File: config.mk
export PLATFORM = asap7
export DESIGN_NAME = nn_train_sequencer
export DESIGN_NICKNAME = d
export VERILOG_FILES = /design/src/rtl/nn_pkg.sv /design/src/rtl/nn_sample_regfile.sv /design/src/rtl/nn_train_sequencer.sv
export SDC_FILE = /design/constraint.sdc
export NUM_CORES = 1
export LEC_CHECK = 0
export BUFFER_PORTS_ARGS = -buffer_cell BUFx2_ASAP7_75t_R
export CORE_MARGIN = 1.2
export CORE_UTILIZATION = 63
export CORNER = WC
export CTS_BUF_LIST = BUFx16f_ASAP7_75t_R
export DETAILED_ROUTE_END_ITERATION = 8
export MAX_ROUTING_LAYER = M5
export PLACE_DENSITY = 0.9
export SKIP_LAST_GASP = 1
export SLEW_MARGIN = 20
export SYNTH_ARGS = -nofsm -noshare
export SYNTH_HDL_FRONTEND = slang
export SYNTH_SLANG_ARGS = --single-unit
File: constraint.sdc
# times in ps, capacitances in fF
create_clock -name i_clk -period 1370 [get_ports i_clk]
set_input_delay 68.5 -clock i_clk [delete_from_list [all_inputs] [get_ports i_clk]]
set_output_delay 68.5 -clock i_clk [all_outputs]
set_load 1 [all_outputs]
File: src/rtl/nn_pkg.sv
// Shared constants and FSM state type for the NN_CORE training sequencer.
// Values are signed Q2.14 throughout; the sequencer never interprets them.
package nn_pkg;

    localparam int unsigned NN_DATA_W        = 16;
    localparam int unsigned NN_SAMPLE_CYCLES = 13;

    localparam logic [NN_DATA_W-1:0] NN_Q_ONE  = 16'h4000;
    localparam logic [NN_DATA_W-1:0] NN_Q_ZERO = 16'h0000;

    typedef enum logic [2:0] {
        StIdle,
        StCoreRst,
        StTrain,
        StInfer,
        StDone
    } nn_state_e;

    function automatic int unsigned nn_max(input int unsigned a, input int unsigned b);
        return (a > b) ? a : b;
    endfunction

endpackage

File: src/rtl/nn_sample_regfile.sv
// N x (2*WIDTH) register file: one synchronous write port, one asynchronous read port.
// Cleared by the synchronous active-low reset; out-of-range addresses write nothing, read 0.
module nn_sample_regfile #(
    parameter int unsigned WIDTH = 16,
    parameter int unsigned DEPTH = 4,
    parameter int unsigned IDX_W = 2
) (
    input  logic                 i_clk,
    input  logic                 i_res,
    input  logic                 i_wr_en,
    input  logic [IDX_W-1:0]     i_wr_addr,
    input  logic [2*WIDTH-1:0]   i_wr_data,
    input  logic [IDX_W-1:0]     i_rd_addr,
    output logic [2*WIDTH-1:0]   o_rd_data
);

    logic [2*WIDTH-1:0] r_mem [DEPTH];
    logic               w_wr_ok;
    logic               w_rd_ok;

    assign w_wr_ok = i_wr_en && (32'(i_wr_addr) < DEPTH);
    assign w_rd_ok = 32'(i_rd_addr) < DEPTH;

    always_ff @(posedge i_clk) begin
        if (!i_res) begin
            for (int unsigned i = 0; i < DEPTH; i++) begin
                r_mem[i] <= '0;
            end
        end else if (w_wr_ok) begin
            r_mem[i_wr_addr] <= i_wr_data;
        end
    end

    assign o_rd_data = w_rd_ok ? r_mem[i_rd_addr] : '0;

endmodule

File: src/rtl/nn_train_sequencer.sv
// Drives NN_CORE through reset, repeated training epochs over the stored samples,
// and a final inference pass whose outputs are captured per sample for the host.
module nn_train_sequencer
    import nn_pkg::*;
#(
    parameter int unsigned DATA_W        = NN_DATA_W,
    parameter int unsigned N_SAMPLES     = 4,
    parameter int unsigned IDX_W         = 2,
    parameter int unsigned SAMPLE_CYCLES = NN_SAMPLE_CYCLES,
    parameter int unsigned RST_CYCLES    = 1,
    parameter int unsigned EPOCH_W       = 16
) (
    input  logic               i_clk,
    input  logic               i_res,
    input  logic               i_start,
    input  logic               i_abort,
    input  logic [EPOCH_W-1:0] i_max_epochs,
    input  logic               i_wr_en,
    input  logic [IDX_W-1:0]   i_wr_addr,
    input  logic [DATA_W-1:0]  i_wr_x1,
    input  logic [DATA_W-1:0]  i_wr_x2,
    input  logic [IDX_W-1:0]   i_rd_addr,
    output logic [DATA_W-1:0]  o_rd_y1,
    output logic [DATA_W-1:0]  o_rd_y2,
    output logic               o_busy,
    output logic               o_done,
    output logic               o_timeout,
    output logic [EPOCH_W-1:0] o_epoch_count,
    output logic               o_core_res,
    output logic               o_core_update_coeff,
    output logic [DATA_W-1:0]  o_core_input_k_1,
    output logic [DATA_W-1:0]  o_core_input_k_2,
    input  logic               i_core_finish_updating,
    input  logic [DATA_W-1:0]  i_core_a3_1,
    input  logic [DATA_W-1:0]  i_core_a3_2
);

    localparam int unsigned CNT_MAX = nn_max(SAMPLE_CYCLES, RST_CYCLES);
    localparam int unsigned CNT_W   = $clog2(CNT_MAX + 1);

    nn_state_e          r_state;
    nn_state_e          w_state_next;
    logic [CNT_W-1:0]   r_cnt;
    logic [IDX_W-1:0]   r_idx;
    logic [EPOCH_W-1:0] r_epoch;
    logic [EPOCH_W-1:0] r_limit;
    logic               r_timeout;
    logic               r_fin;

    logic               w_start_ok;
    logic               w_win_end;
    logic               w_rst_end;
    logic               w_last_idx;
    logic               w_fin_any;
    logic               w_limit_hit;
    logic [EPOCH_W:0]   w_epoch_inc;
    logic               w_smp_we;
    logic               w_res_we;
    logic [2*DATA_W-1:0] w_smp_rd;
    logic [2*DATA_W-1:0] w_res_rd;

    assign w_start_ok  = i_start && !i_abort;
    assign w_win_end   = r_cnt == CNT_W'(SAMPLE_CYCLES - 1);
    assign w_rst_end   = r_cnt == CNT_W'(RST_CYCLES - 1);
    assign w_last_idx  = r_idx == IDX_W'(N_SAMPLES - 1);
    assign w_fin_any   = r_fin || i_core_finish_updating;
    // One bit wider so a limit at the counter's maximum still compares correctly.
    assign w_epoch_inc = {1'b0, r_epoch} + {{EPOCH_W{1'b0}}, 1'b1};
    assign w_limit_hit = w_epoch_inc == {1'b0, r_limit};

    assign w_smp_we = i_wr_en && (r_state == StIdle);
    assign w_res_we = (r_state == StInfer) && w_win_end && !i_abort;

    nn_sample_regfile #(
        .WIDTH (DATA_W),
        .DEPTH (N_SAMPLES),
        .IDX_W (IDX_W)
    ) u_samples (
        .i_clk     (i_clk),
        .i_res     (i_res),
        .i_wr_en   (w_smp_we),
        .i_wr_addr (i_wr_addr),
        .i_wr_data ({i_wr_x1, i_wr_x2}),
        .i_rd_addr (r_idx),
        .o_rd_data (w_smp_rd)
    );

    nn_sample_regfile #(
        .WIDTH (DATA_W),
        .DEPTH (N_SAMPLES),
        .IDX_W (IDX_W)
    ) u_results (
        .i_clk     (i_clk),
        .i_res     (i_res),
        .i_wr_en   (w_res_we),
        .i_wr_addr (r_idx),
        .i_wr_data ({i_core_a3_1, i_core_a3_2}),
        .i_rd_addr (i_rd_addr),
        .o_rd_data (w_res_rd)
    );

    assign o_rd_y1       = w_res_rd[2*DATA_W-1:DATA_W];
    assign o_rd_y2       = w_res_rd[DATA_W-1:0];
    assign o_timeout     = r_timeout;
    assign o_epoch_count = r_epoch;

    always_ff @(posedge i_clk) begin
        if (!i_res) begin
            r_state <= StIdle;
        end else begin
            r_state <= w_state_next;
        end
    end

    always_comb begin
        w_state_next        = r_state;
        o_core_res          = 1'b1;
        o_core_update_coeff = 1'b0;
        o_busy              = 1'b0;
        o_done              = 1'b0;
        o_core_input_k_1    = NN_Q_ZERO;
        o_core_input_k_2    = NN_Q_ZERO;
        unique case (r_state)
            StIdle: begin
                if (w_start_ok) w_state_next = StCoreRst;
            end
            StCoreRst: begin
                o_busy = 1'b1;
                if (w_rst_end) w_state_next = StTrain;
            end
            StTrain: begin
                o_busy              = 1'b1;
                o_core_res          = 1'b0;
                o_core_update_coeff = 1'b1;
                o_core_input_k_1    = w_smp_rd[2*DATA_W-1:DATA_W];
                o_core_input_k_2    = w_smp_rd[DATA_W-1:0];
                if (w_win_end && w_last_idx && (w_fin_any || w_limit_hit)) begin
                    w_state_next = StInfer;
                end
            end
            StInfer: begin
                o_busy           = 1'b1;
                o_core_res       = 1'b0;
                o_core_input_k_1 = w_smp_rd[2*DATA_W-1:DATA_W];
                o_core_input_k_2 = w_smp_rd[DATA_W-1:0];
                if (w_win_end && w_last_idx) w_state_next = StDone;
            end
            StDone: begin
                o_core_res   = 1'b0;
                o_done       = 1'b1;
                w_state_next = StIdle;
            end
            default: w_state_next = StIdle;
        endcase
        if (i_abort) w_state_next = StIdle;
    end

    always_ff @(posedge i_clk) begin
        if (!i_res) begin
            r_cnt     <= '0;
            r_idx     <= '0;
            r_epoch   <= '0;
            r_limit   <= '0;
            r_timeout <= 1'b0;
            r_fin     <= 1'b0;
        end else begin
            unique case (r_state)
                StIdle: begin
                    if (w_start_ok) begin
                        r_limit   <= (i_max_epochs == '0) ? EPOCH_W'(1) : i_max_epochs;
                        r_epoch   <= '0;
                        r_timeout <= 1'b0;
                        r_fin     <= 1'b0;
                        r_cnt     <= '0;
                    end
                end
                StCoreRst: begin
                    if (w_rst_end) begin
                        r_cnt <= '0;
                        r_idx <= '0;
                    end else begin
                        r_cnt <= r_cnt + CNT_W'(1);
                    end
                end
                StTrain: begin
                    if (i_core_finish_updating) r_fin <= 1'b1;
                    if (w_win_end) begin
                        r_cnt <= '0;
                        r_idx <= w_last_idx ? '0 : r_idx + IDX_W'(1);
                        if (w_last_idx) begin
                            if (r_epoch != '1) r_epoch <= r_epoch + EPOCH_W'(1);
                            // finish_updating outranks the epoch limit
                            if (!w_fin_any && w_limit_hit) r_timeout <= 1'b1;
                        end
                    end else begin
                        r_cnt <= r_cnt + CNT_W'(1);
                    end
                end
                StInfer: begin
                    if (w_win_end) begin
                        r_cnt <= '0;
                        r_idx <= w_last_idx ? '0 : r_idx + IDX_W'(1);
                    end else begin
                        r_cnt <= r_cnt + CNT_W'(1);
                    end
                end
                StDone: begin
                    r_cnt <= '0;
                end
                default: begin
                    r_cnt <= '0;
                end
            endcase
        end
    end

endmodule

==> results of run 1 <==
-- routing by layer --
layer	share of wire, %	up-vias
M7	0	-
M6	0	0
M5	2.6	0
M4	13	143
M3	48	1194
M2	36	8342
M1	-	6116
-- worst register-to-register path: cells and delay by family, from the launching register on --
family | cells | stage delay, ps
simple gates | 3 | 220
buf+inv | 3 | 278
compound gates | 1 | 62
flops | 1 | 117
-- flip-flops by register name (all words and copies together) (netlist names), named ones only --
register	count
r_limit	16
r_cnt	4
r_fin	1
r_state	3
u_results.r_mem	128
o_timeout	1
u_samples.r_mem	128
o_epoch_count	16
r_idx	2
-- final cells by class --
class	count	area (um2)	area share [%]
Clock inverter	12	1.225	0.5363
Tap cell	134	3.907	1.711
Sequential cell	301	87.80	38.44
Timing Repair Buffer	202	15.88	6.952
Clock buffer	19	6.094	2.669
Multi-Input combinational cell	1040	100.3	43.92
Inverter	301	13.18	5.771
-- cell usage after synthesis (all sizes together) --
cell type  instances
NOR3               1
AOI211             1
AOI21              6
OR4               13
INV              301
OAI21              6
OR5                5
XNOR2             16
OR2                5
OA211            115
OAI22              1
AO33               1
XOR2               6
AOI221             2
AO221              1
AND5               7
AND4              13
AND3             240
NAND3              1
OA31               1
NAND2            123
OA21              53
AO22              33
AO32               4
OR3               23
BUF              154
DFFHQN           301
AND2              15
AO21             297
NOR2              51
-- power by group through the flow --
stage                     registers [mW]  clock network (mW)  logic, mW
after floorplan                    0.222                   0     0.0325
after global placement             0.223                   0     0.0398
after detailed placement           0.223                   0     0.0404
after CTS                          0.216               0.152     0.0406
after global routing               0.216               0.158     0.0432
final                              0.216               0.153     0.0414
-- worst max-delay path by stage --
stage | endpoint | slack, ps | depth (start not counted)
floorplan | o_timeout$_SDFFE_PN0P_ | 780 | 10
global placement | u_results.r_mem[2][17]$_SDFFCE_PN0P_ | 698 | 7
detailed placement | u_results.r_mem[0][18]$_SDFFCE_PN0P_ | 678 | 7
CTS | o_core_input_k_2[9] | 666 | 5
global route | u_results.r_mem[1][26]$_SDFFCE_PN0P_ | 655 | 7
finish | u_results.r_mem[0][26]$_SDFFCE_PN0P_ | 670 | 7
-- layout by cell type, fill, tap and decap left out, types with 2 or more instances in the layout --
master,count
INVx2_ASAP7_75t_R,5
AOI221x1_ASAP7_75t_R,2
AND3x1_ASAP7_75t_R,240
XNOR2x1_ASAP7_75t_R,2
XNOR2x2_ASAP7_75t_R,14
AO32x1_ASAP7_75t_R,4
DFFHQNx1_ASAP7_75t_R,300
OA21x2_ASAP7_75t_R,53
AND4x1_ASAP7_75t_R,12
XOR2x2_ASAP7_75t_R,6
OR4x2_ASAP7_75t_R,2
OA211x2_ASAP7_75t_R,115
AO22x1_ASAP7_75t_R,33
OR2x2_ASAP7_75t_R,5
OR3x1_ASAP7_75t_R,22
OR5x1_ASAP7_75t_R,5
OR4x1_ASAP7_75t_R,11
BUFx16f_ASAP7_75t_R,21
BUFx2_ASAP7_75t_R,193
INVx3_ASAP7_75t_R,2
OAI21x1_ASAP7_75t_R,6
AND5x1_ASAP7_75t_R,7
NOR2x1_ASAP7_75t_R,51
AND2x2_ASAP7_75t_R,14
AOI21x1_ASAP7_75t_R,6
INVx5_ASAP7_75t_R,2
NAND2x1_ASAP7_75t_R,123
AO21x1_ASAP7_75t_R,296
INVx1_ASAP7_75t_R,302
BUFx12f_ASAP7_75t_R,2
BUFx5_ASAP7_75t_R,2
-- cells by family after synthesis --
family,Yosys count,share of synthesized area (%)
flip-flops,301,41.21
AO/OA/AOI/OAI,521,24.54
AND/OR/NAND/NOR,497,20.88
buffers and inverters,455,11.69
XOR/XNOR,22,1.670
==> impl.org, run 1 <==
** CTS
- After clock tree synthesis, the clock-pin slew on the worst setup and hold paths is 24 ps.
- Buffers added to address setup during post-CTS repair amount to 0.
- The clock net in this run drives a total of 301 sinks.
- TritonCTS built the clock tree.
- CTS built an H-tree with a depth of 1.
- Inserted Clock Buffers :: 18
- In this run, post-CTS hold repair placed 0 buffers.
- Worst-skew pair later-pin latency :: 99 ps
- Root Buffer Master :: BUFx16f_ASAP7_75t_R
- The number of gates resized after CTS was 0.
- Buffer levels on the longest clock path :: 3

** Job
- Max Cap Violations :: 0

** Floorplanning
- Height of the chip :: 20.79 um
- Area of the core :: 331.2 um2
- Starting utilization of the core area :: 64.31%
- Die ar. :: 432.1 um2
- Die Wd :: 20.79 um
- I/O pin cnt :: 175
- The floorplan has 67 rows.

** GRT
- M2 Usage GRT :: 28.57%
- The global routing stage identified its most utilized layer as M2.
- Largest net degree at the start of global routing :: 112
- Fraction of M4 tracks used by global routing :: 2.422%
- Global routing finished with a remaining overflow of 0.
- The first global-routing pass estimated 6900 um of wire.
- Global routing used 24.32% of the available M3 tracks.
- Global routing consumed, over all layers together, 15.36% of the routing resources.
- Number of global-route vias before repair :: 14.31k

** Place
- Total instance count after detailed placement :: 1974
- Post-Place Cell Area :: 219.9 um2
- Routability Congestion :: 0.6127
- Prior to clock tree synthesis, the placed netlist has a worst setup slack of 678.0 ps.
- Number of buffers added on ports :: 174
- DP Wirelength :: 2786 um

** Drt
- For this block, the via count after detailed routing is 15.80k.
- After detailed routing, the average wire length per cell comes to 2.193 um.
- Via density per instance :: 7.862
- M2 wire length :: 1566 um
- After detailed routing, the total wire length is 4406 um.
- In the routed design, unresolved DRC markers number 0.
- Detailed-routed wire length on M4 :: 588 um
- Routed wl M3 :: 2135 um
- Number of design-rule violations left by the first detailed-router iteration :: 497
- The first detailed-routing pass ran for 4 iterations.
- Once detail routing completed, the nets flagged for antenna violations numbered 0.

** Critical path
- The critical path goes through INVx1 -> AND2x4 -> AND4x1 -> BUFx2 -> AND3x1 -> BUFx2 -> AO21x1.
- Data on the critical path arrives at its endpoint at 773 ps.
- Among cell families on the critical path, the largest total delay comes from buffers and inverters.
- The worst register-to-register path has a depth of 7.
- The setup path with the least slack is of type flip-flop to flip-flop.
- Counting stages on the worst path, the most repeated cell is BUFx2_ASAP7_75t_R.
- STA classifies the critical path startpoint as a flip-flop.
- CP bufs+invs :: 3
- Of all nets on the critical path, the largest fanout is 36.
- Launch point of the worst reg-to-reg path :: r_state[1]$_SDFFE_PP0P_
- Destination of the worst register-to-register timing path :: u_results.r_mem[0][26]$_SDFFCE_PN0P_
- Delay of the slowest cell on the worst path :: 117 ps
- In this run the worst setup path begins at r_state[1]$_SDFFE_PP0P_.
- Slack of the worst reg-to-reg path :: 670 ps
- The worst setup path is captured at a flip-flop.
- Slowest library cell on the worst path :: DFFHQNx1_ASAP7_75t_R
- Worst Path Required :: 1443 ps

** Finish
- Final Core Density :: 68.96%
- The filler cells instantiated in the layout total 1653.
- Excluding fillers, the count of instances in the completed layout stands at 2009.
- Fraction of layout cells with a size suffix above 1 :: 23.95%
- The net count of the finished layout is 1954.
- The area growth from synthesis to layout is 7.236%.
- 0 antenna diodes ended up in the layout.
- Area of all placed cells without fillers :: 228.4 um2

** Timing
- Post-route clock skew :: 9.319 ps
- Unrepaired setup endpoints after global routing :: false
- Final hold analysis gives a worst-case slack of 6.840 ps.
- Measured against its own limit, the worst slew margin works out to 28.61%.
- In the post-route analysis, the smallest setup slack over all paths is 669.8 ps.
- Period utilisation layout :: 51.11%
- For the pin with the worst max-slew slack, the measured transition is 228.4 ps.
- Highest attainable clock frequency :: 1.428 GHz
- Counting I/O delays and the setup requirement, the final critical path takes 700.2 ps.
- Setup violations remaining at the end of the flow were counted as 0.
- The number of pins exceeding their max-slew limit in the final report was 0.
- Final-report hold violation count :: 0
- Total negative setup slack :: 0 ps

** Synthesis
- After synthesis the netlist holds a flip-flop and latch count of 301.
- The number of different library cells used by synthesis comes to 42.
- The synthesized design spends more area on one cell type than any other, namely DFFHQNx1_ASAP7_75t_R.
- For this run, the number of Yosys warnings is 1.
- Synthesis produced 1796 cells.
- Nets in the synthesized netlist :: 1886
- Post-Synthesis Cell Area :: 213.0 um2
- After synthesis, the cell types taking the most area are DFFHQNx1_ASAP7_75t_R, AO21x1_ASAP7_75t_R, AND3x1_ASAP7_75t_R.
- Summed over its instances, the top area cell type makes up 41.21% of the synthesized netlist area.
- Share of synthesized area occupied by flip-flops and latches :: 41.21%
- Avg Cell Area, Syn :: 0.1186 um2

** Power
- Internal power :: 307.7 uW
- Worst supply voltage drop on vdd :: 0.001020 V
- Switch share :: 24.15%
- Summing internal, switching and leakage power gives 409.8 uW.
- For this design the static power due to leakage is 3101 nW.
- Combinational group share of total power :: 10.1%
- In this run the power spent charging and discharging nets is 98.95 uW.
- The share of total power dissipated in sequential elements is 52.7%.
- Power density over cell area :: 1794 nW/um2
- Clock share of power :: 37.3%

** Worst hold path
- Along the worst hold path, the cell count comes to 2.
- Hold Path Class :: input pin to flip-flop
- The path with the worst hold slack has its endpoint at u_samples.r_mem[3][17]$_DFFE_PP_.
- The startpoint identified for the worst hold timing path is i_wr_x1[1].

** Run status
- Status :: complete, no violations
(Power assumes the default switching activity.)
==> inputs of run 2 (changes only) <==
--- a/config.mk
+++ b/config.mk
@@ -7,12 +7,12 @@
 export LEC_CHECK = 0
 export BUFFER_PORTS_ARGS = -buffer_cell BUFx2_ASAP7_75t_R
 export CORE_MARGIN = 1.2
-export CORE_UTILIZATION = 63
+export CORE_UTILIZATION = 60
 export CORNER = WC
 export CTS_BUF_LIST = BUFx16f_ASAP7_75t_R
 export DETAILED_ROUTE_END_ITERATION = 8
 export MAX_ROUTING_LAYER = M5
-export PLACE_DENSITY = 0.9
+export PLACE_DENSITY = 0.87
 export SKIP_LAST_GASP = 1
 export SLEW_MARGIN = 20
 export SYNTH_ARGS = -nofsm -noshare
==> constraint.sdc (replaced) <==
# times in ps, capacitances in fF
create_clock -name i_clk -period 670 [get_ports i_clk]
set_input_delay 33.5 -clock i_clk [delete_from_list [all_inputs] [get_ports i_clk]]
set_output_delay 33.5 -clock i_clk [all_outputs]
set_load 1 [all_outputs]
==> run 2 against run 1 <==
Hold slack got worse by 5.4 ps. Combinational power is 130% higher. Clock-buffer cell count is 1 higher. Wire length grew 6.6%. First-iteration DRC count grew 17%. Clock power up 100%. Global-route usage grew 0.37 points. Flip-flop and latch count is the same. Critical path type unchanged. Core utilization is 0.62 points lower. Final cell count up 8.0%. Highest routed layer unchanged. Sequential power grew 100%.
==> impl.org, run 2 (synthesized netlist as in run 1, its figures left out) <==
** Drt
- Antenna Violating Nets Remaining :: 0
- M2 wire length :: 1633 um
- Dividing the detail-routed wire length by the instance count gives 2.166 um.
- In the routed layout, each cell is associated on average with a via count of 7.617.
- Detailed-routed wire length on M4 :: 610 um
- Detailed routing placed a total of 2342 um of wire on M3.
- DRC :: 0
- The first routing iteration left 581 violations.
- Routed via count :: 16.52k
- 1st-pass router iterations :: 4
- Total wire length after detailed routing :: 4697 um

** Power
- Clock share of power :: 36.6%
- VDD sags by at most 0.001696 V.
- Summing internal, switching and leakage power gives 842.7 uW.
- Cell internal power was estimated by the tool at 641.3 uW.
- In this run, the combinational gates consume 11.2% of the power.
- Of the total power, the share spent switching nets is 23.52%.
- In this run, flip-flops and latches consume 52.2% of the power.
- In this run the power density over the cells is 3522 nW/um2.
- The analysis attributes to net switching a power of 198.2 uW.
- Lkg Pwr :: 3247 nW

** Worst hold path
- The tightest min-delay check is of the input pin to flip-flop type.

** Run status
- The flow ran to the end, and the final reports show no timing, DRC or antenna violations.

** Finish
- Area used by sequential logic in the layout :: 87.80 um2
- In the final layout, the multi-input gates occupy 100.3 um2.
- The top cell types in the final layout, fill and taps aside, are BUFx2_ASAP7_75t_R, INVx1_ASAP7_75t_R, DFFHQNx1_ASAP7_75t_R.
- Once layout is done, the placed cells without fillers occupy 239.3 um2.
- Number of antenna diodes :: 0
- Leaving out fill and tap cells, the most frequent cell in the layout is BUFx2_ASAP7_75t_R.
- Fraction of layout cells with a size suffix above 1 :: 29.74%
- Final nets :: 2112
- Filler-free cell count of the finished design :: 2169
- Final Core Density :: 68.35%
- Area added between synthesis and finish :: 12.35%
- Registers with the highest flip-flop counts :: u_results.r_mem (128), u_samples.r_mem (128)
- Layout filler cell count :: 1639

** Place
- The placed instances occupy a cell area of 221.3 um2.
- In this run, placement finished with an instance count of 1990.
- Pre-CTS setup slack :: 76.83 ps
- Input and output buffers added on the ports amount to 174.
- The congestion estimate from routability-driven global placement came to 0.6140.
- DP Wirelength :: 2859 um

** Timing
- For the pin with the worst max-slew slack, the measured transition is 247.9 ps.
- For this run, the top clock speed supported by timing is 1.676 GHz.
- Setup violations remaining at the end of the flow were counted as 0.
- The tightest hold path in the finished design has a slack of 1.434 ps.
- PnR worst setup slack :: 73.29 ps
- Headroom to the max-slew limit came out at 22.54%.
- Final-report hold violation count :: 0
- Total negative setup slack :: 0 ps
- Post-route clock skew :: 9.688 ps
- The number of pins exceeding their max-slew limit in the final report was 0.
- Counting I/O delays and the setup requirement, the final critical path takes 596.7 ps.
- The final critical path takes up 89.06% of the cycle.
- Setup repair after global routing left no endpoint under its margin.

** CTS
- CTS saw 301 sinks.
- Root Buffer Master :: BUFx16f_ASAP7_75t_R
- Clock-pin slew was measured on the worst setup and hold paths at 24 ps.
- Post-CTS timing repair inserted 0 buffers for setup.
- In this run the deepest clock path goes through 3 buffers.
- CTS built an H-tree with a depth of 1.
- Worst-skew pair later-pin latency :: 98 ps
- The number of clock buffers added by TritonCTS is 17.
- TritonCTS built the clock tree.

** Critical path
- Traced cell by cell, the critical path runs through OR4x2 -> OR4x1 -> OR3x1 -> AO33x2 -> INVx2 -> AO32x1 -> AND2x2.
- The largest individual stage delay along the critical path comes from the cell OR4x2_ASAP7_75t_R.
- The worst setup path is launched from a flip-flop.
- STA classifies the critical path endpoint as a flip-flop.
- STA puts the critical path data required time at 745 ps.
- Delay of the slowest cell on the worst path :: 118 ps
- The setup path with the least slack is of type flip-flop to flip-flop.
- The kind of cell with the highest combined delay along the critical path is simple AND/OR/NAND/NOR gates.
- Data arrival time of the worst path :: 672 ps
- Together, buffers and inverters on the worst path number 1.
- In this run the worst path has a maximum fanout of 14.

** Floorplanning
- 175 I/O pins were placed.
- Measured along the y axis, the die boundary spans 21.24 um.
- Area of the core :: 350.1 um2
- Number of core rows :: 69
- Starting utilization of the core area :: 60.83%
- In this run the horizontal extent of the chip is 21.24 um.
- Die ar. :: 451.1 um2

** GRT
- First-pass GRT wire length :: 7423 um
- For this run, the total global-route usage over all layers was measured as 15.73%.
- The number of global-route vias before repair came to 15.19k.
- Largest net degree at the start of global routing :: 89
- Total congestion overflow :: 0

** Job
- The tool flagged a number of max-cap violations equal to 0.
## run 2: cell types whose count changed in the layout (fill, tap and decap cells not counted), sizes merged
cell and change:
BUF +160, CKINVDC -1, INV -3
## run 2: worst paths after layout
kind                                          from                          endpoint  slack, ps  depth (start not counted)
setup / recovery     o_epoch_count[3]$_SDFFE_PN0P_    o_epoch_count[10]$_SDFFE_PN0P_         73                          7
hold / removal                          i_wr_x1[8]  u_samples.r_mem[3][24]$_DFFE_PP_          1                          3
setup reg to reg     o_epoch_count[3]$_SDFFE_PN0P_    o_epoch_count[10]$_SDFFE_PN0P_         73                          7
hold reg to reg   u_samples.r_mem[3][31]$_DFFE_PP_  u_samples.r_mem[3][31]$_DFFE_PP_         78                          1
## run 2: layout make-up
type,instances,share of cell area [%]
Clock inverter,8,0.2133
Tap cell,138,1.682
Multi-Input combinational cell,1040,41.92
Clock buffer,20,2.681
Inverter,301,5.509
Sequential cell,301,36.69
Timing Repair Buffer,361,11.30
## run 2: routing by layer
metal	part of all wire [%]	vias up	global-route usage, %
M1	-	6431	-
M2	35	8659	29.25
M3	50	1309	25.46
M4	13	123	1.922
M5	2.3	0	1.839
M6	0	0	-
M7	0	-	-
## run 2: worst register-to-register path: cells and delay by family (launching register included)
kind | cells | stage delay, ps
DFF | 1 | 102
buffers and inverters | 1 | 35
and+or+nand+nor | 4 | 301
AOI/OAI and AO/OA | 2 | 135
## run 2: power by group through the flow
stage / Clock [mW] / Sequential [mW] / Combinational [mW]
2_1_floorplan: 0 / 0.453 / 0.0642
3_3_place_gp: 0 / 0.454 / 0.0803
3_5_place_dp: 0 / 0.454 / 0.0812
4_1_cts: 0.308 / 0.441 / 0.0931
5_1_grt: 0.319 / 0.440 / 0.0986
6_report: 0.308 / 0.440 / 0.0944
## run 2: timing repair
| action | in CTS | in global routing |
|---|---|---|
| setup endpoints to repair | 0 | 0 |
| resized for setup | 0 | 0 |
| hold buffers | 148 | 3 |
| hold endpoints to repair | 275 | 3 |
==> inputs of run 3 (changes only) <==
--- a/config.mk
+++ b/config.mk
@@ -7,12 +7,12 @@
 export LEC_CHECK = 0
 export BUFFER_PORTS_ARGS = -buffer_cell BUFx2_ASAP7_75t_R
 export CORE_MARGIN = 1.2
-export CORE_UTILIZATION = 60
+export CORE_UTILIZATION = 61
 export CORNER = WC
-export CTS_BUF_LIST = BUFx16f_ASAP7_75t_R
+export CTS_BUF_LIST = BUFx4_ASAP7_75t_R
 export DETAILED_ROUTE_END_ITERATION = 8
 export MAX_ROUTING_LAYER = M5
-export PLACE_DENSITY = 0.87
+export PLACE_DENSITY = 0.88
 export SKIP_LAST_GASP = 1
 export SLEW_MARGIN = 20
 export SYNTH_ARGS = -nofsm -noshare
==> run 3 against run 2 <==
Global-route usage rose by 2.2 points. Hold slack gained 4.8 ps. Maximum frequency is 7.3% lower. Register-to-register slack got worse by 22 ps. Combinational power grew 18%. Core utilization rose by 6.8 points. Design area up 7.4%. Power increased by 0.87%. Flip-flop and latch count is the same. Critical path depth down 2. Critical path type is now flip-flop to output pin. Highest routed layer unchanged. Clock power down 3%.
==> impl.org, run 3 (synthesized netlist as in run 1, its figures left out) <==
** Run status
- The run finished with clean final reports.

** Finish
- 0 antenna diodes ended up in the layout.
- In the final layout, the registers with the most flip-flops are u_results.r_mem (128), u_samples.r_mem (128).
- The post-route netlist has 37.90% of its cells at a drive strength greater than 1.
- Leading cell type in the layout, fill and taps excluded :: BUFx2_ASAP7_75t_R
- The count of cells in the finished layout, fillers not included, comes to 2429.
- Most frequent cells in the layout :: BUFx2_ASAP7_75t_R, INVx1_ASAP7_75t_R, DFFHQNx1_ASAP7_75t_R
- The area growth from synthesis to layout is 20.72%.
- Final nets :: 2356

** Drt
- Antenna Violating Nets Remaining :: 0
- Total wire length after detailed routing :: 5345 um
- After detailed routing, the wire length on M2 is 1694 um.
- Number of design-rule violations left by the first detailed-router iteration :: 510
- After detailed routing, the M4 layer carries 750 um of wire.
- The first detailed-routing pass took 4 iterations.
- After detailed routing, the number of vias per cell comes to 7.482.
- Wire segments on M3 add up to 2733 um in the final route.
- Routed via count :: 18.17k
- Dividing the detail-routed wire length by the instance count gives 2.200 um.
- After detailed routing, the number of remaining DRC violations is 0.

** CTS
- In this run the deepest clock path goes through 3 buffers.
- TritonCTS built the clock tree.
- Clock-pin slew was measured on the worst setup and hold paths at 28 ps.
- For this design, the sink count on the clock tree is 301.
- Inserted Clock Buffers :: 50
- The H-tree generated during clock tree synthesis spans 2 levels.
- Count of buffers added by post-CTS timing repair for setup :: 0
- Root Buffer Master :: BUFx4_ASAP7_75t_R
- Worst-skew pair later-pin latency :: 145 ps

** Timing
- Crit path time final :: 644.0 ps
- Total negative setup slack :: 0 ps
- Transition time at the pin with the least slew margin :: 257.5 ps
- Setup-violating endpoint count in the final report :: 0
- The final number of hold-violating endpoints came to 0.
- Fin. max-slew vios :: 0
- Worst-case hold slack :: 6.202 ps
- Period utilisation layout :: 96.12%
- Tightest slew margin relative to the limit :: 19.52%
- Static timing analysis puts the maximum clock frequency at 1.553 GHz.
- For the final database, setup skew stands at 11.05 ps.
- Setup repair after global routing left no endpoint under its margin.

** GRT
- First-pass GRT wire length :: 8116 um
- Global routing used 31.11% of the available M2 tracks.
- Largest net degree at the start of global routing :: 94
- The global routing stage identified its most utilized layer as M2.
- In the global route stage, M3 resource usage came out at 29.61%.
- For this run the aggregate overflow at the end of global routing stands at 0.
- Fraction of M4 tracks used by global routing :: 3.250%
- In the global route stage, overall resource usage came out at 17.95%.
- Number of global-route vias before repair :: 16.80k

** Place
- Routability Congestion :: 0.6177
- Once detailed placement completed, the half-perimeter wirelength came to 2816 um.
- Total instance count after detailed placement :: 1992
- Buffers placed on the I/O ports in this run total 174.

** Critical path
- By instance count, the cell type seen most on the critical path is BUFx2_ASAP7_75t_R.
- Type of the worst setup path :: flip-flop to output pin
- Along the worst path, the maximum fanout reaches 33.
- Launch point of the worst reg-to-reg path :: r_state[1]$_SDFFE_PP0P_
- Data arrival time of the worst path :: 611 ps
- The endpoint identified for the worst register-to-register timing path is u_results.r_mem[2][9]$_SDFFCE_PN0P_.
- STA classifies the critical path startpoint as a flip-flop.
- Cells traversed along the worst timing path :: INVx1 -> AND2x4 -> BUFx2 -> NOR2x1 -> BUFx2
- The number of cells on the worst reg-to-reg path is 9.
- Slowest library cell on the worst path :: DFFHQNx1_ASAP7_75t_R
- Worst Path Required :: 637 ps
- Critical path endpoint category :: output pin
- Delay of the slowest cell on the worst path :: 119 ps
- Setup slack on the worst reg-to-reg path comes out at 51 ps.

** Power
- Worst supply voltage drop on vdd :: 0.001162 V
- Power comes to 850.1 uW.
- Power density over cell area :: 3307 nW/um2
- In this run the static leakage power is 3565 nW.

** Worst hold path
- Hold Path Depth :: 5
- The worst hold path terminates at u_samples.r_mem[2][26]$_SDFFCE_PN0P_.
- The tightest min-delay check is of the input pin to flip-flop type.
- The worst hold path begins at i_wr_x1[10].

** Floorplanning
- Starting utilization of the core area :: 62.26%
- The region available for standard cell placement spans 342.0 um2.
- Row generation in the floorplan step produced 68 rows.
- In this run the count of I/O pins placed on the die edge is 175.
- The die covers 444.6 um2.
- Die Wd :: 21.09 um
- Height of the chip :: 21.09 um

** Job
- Max Cap Violations :: 0
==> run 3: cell count changes in the layout (fill, tap and decap cells not counted), sizes merged <==
cell / delta
INV: -2
BUF: +264
==> run 3: worst max-delay path, delay by kind of cell, from the launching register on <==
kind	cells	cell delay [ps]
buf+inv	3	221
flops	1	119
simple gates	2	107
==> run 3: worst max-delay path by stage <==
stage	start	endpoint	slack [ps]	depth (start not counted)
2_1_floorplan	o_epoch_count[2]$_SDFFE_PN0P_	o_timeout$_SDFFE_PN0P_	80	10
3_3_place_gp	o_epoch_count[3]$_SDFFE_PN0P_	o_timeout$_SDFFE_PN0P_	86	7
4_1_cts	r_state[1]$_SDFFE_PP0P_	o_core_input_k_1[9]	39	5
6_report	r_state[1]$_SDFFE_PP0P_	o_core_res	26	5
5_1_grt	r_state[1]$_SDFFE_PP0P_	o_core_res	6	5
3_5_place_dp	o_epoch_count[3]$_SDFFE_PN0P_	o_timeout$_SDFFE_PN0P_	82	7
==> run 3: per-layer routing <==
layer,up-vias,share of wire (%)
M6,0,0
M7,-,0
M5,0,3.1
M4,189,14
M1,6938,-
M3,1578,51
M2,9468,32
==> run 3: area by class of cell <==
cell class,count,area (um2)
clock inverter,6,0.3645
tap,136,3.966
fill,1353,84.96
clock buffer,73,7.450
timing repair buffer,572,44.03
inverter,301,13.18
multi-input combinational,1040,100.3
sequential,301,87.80
==> run 3: stage by stage <==
stage | instance area (um2) | utilization (%) | setup slack (ps)
after CTS | 252.9 | 73.94 | 39.06
after floorplan | 213.0 | - | 80.10
final | 257.1 | 75.16 | 26.00
after detailed placement | 221.5 | 64.77 | 82.02
after global placement | 221.5 | 64.77 | 85.66
after global routing | 257.1 | 75.16 | 6.125
==> run 3: repair_timing <==
item / 4_1_cts / 5_1_grt
hold buffers: 323 / 27
gates resized for setup: 0 / 0
hold endpoints to repair: 296 / 52
==> run 3: where the power goes <==
group	switching, mW	leakage [nW]	internal (mW)	total (mW)
sequential	0.00643	769	0.432	0.440
combinational	0.0531	2670	0.0556	0.111
clock	0.146	125	0.153	0.299
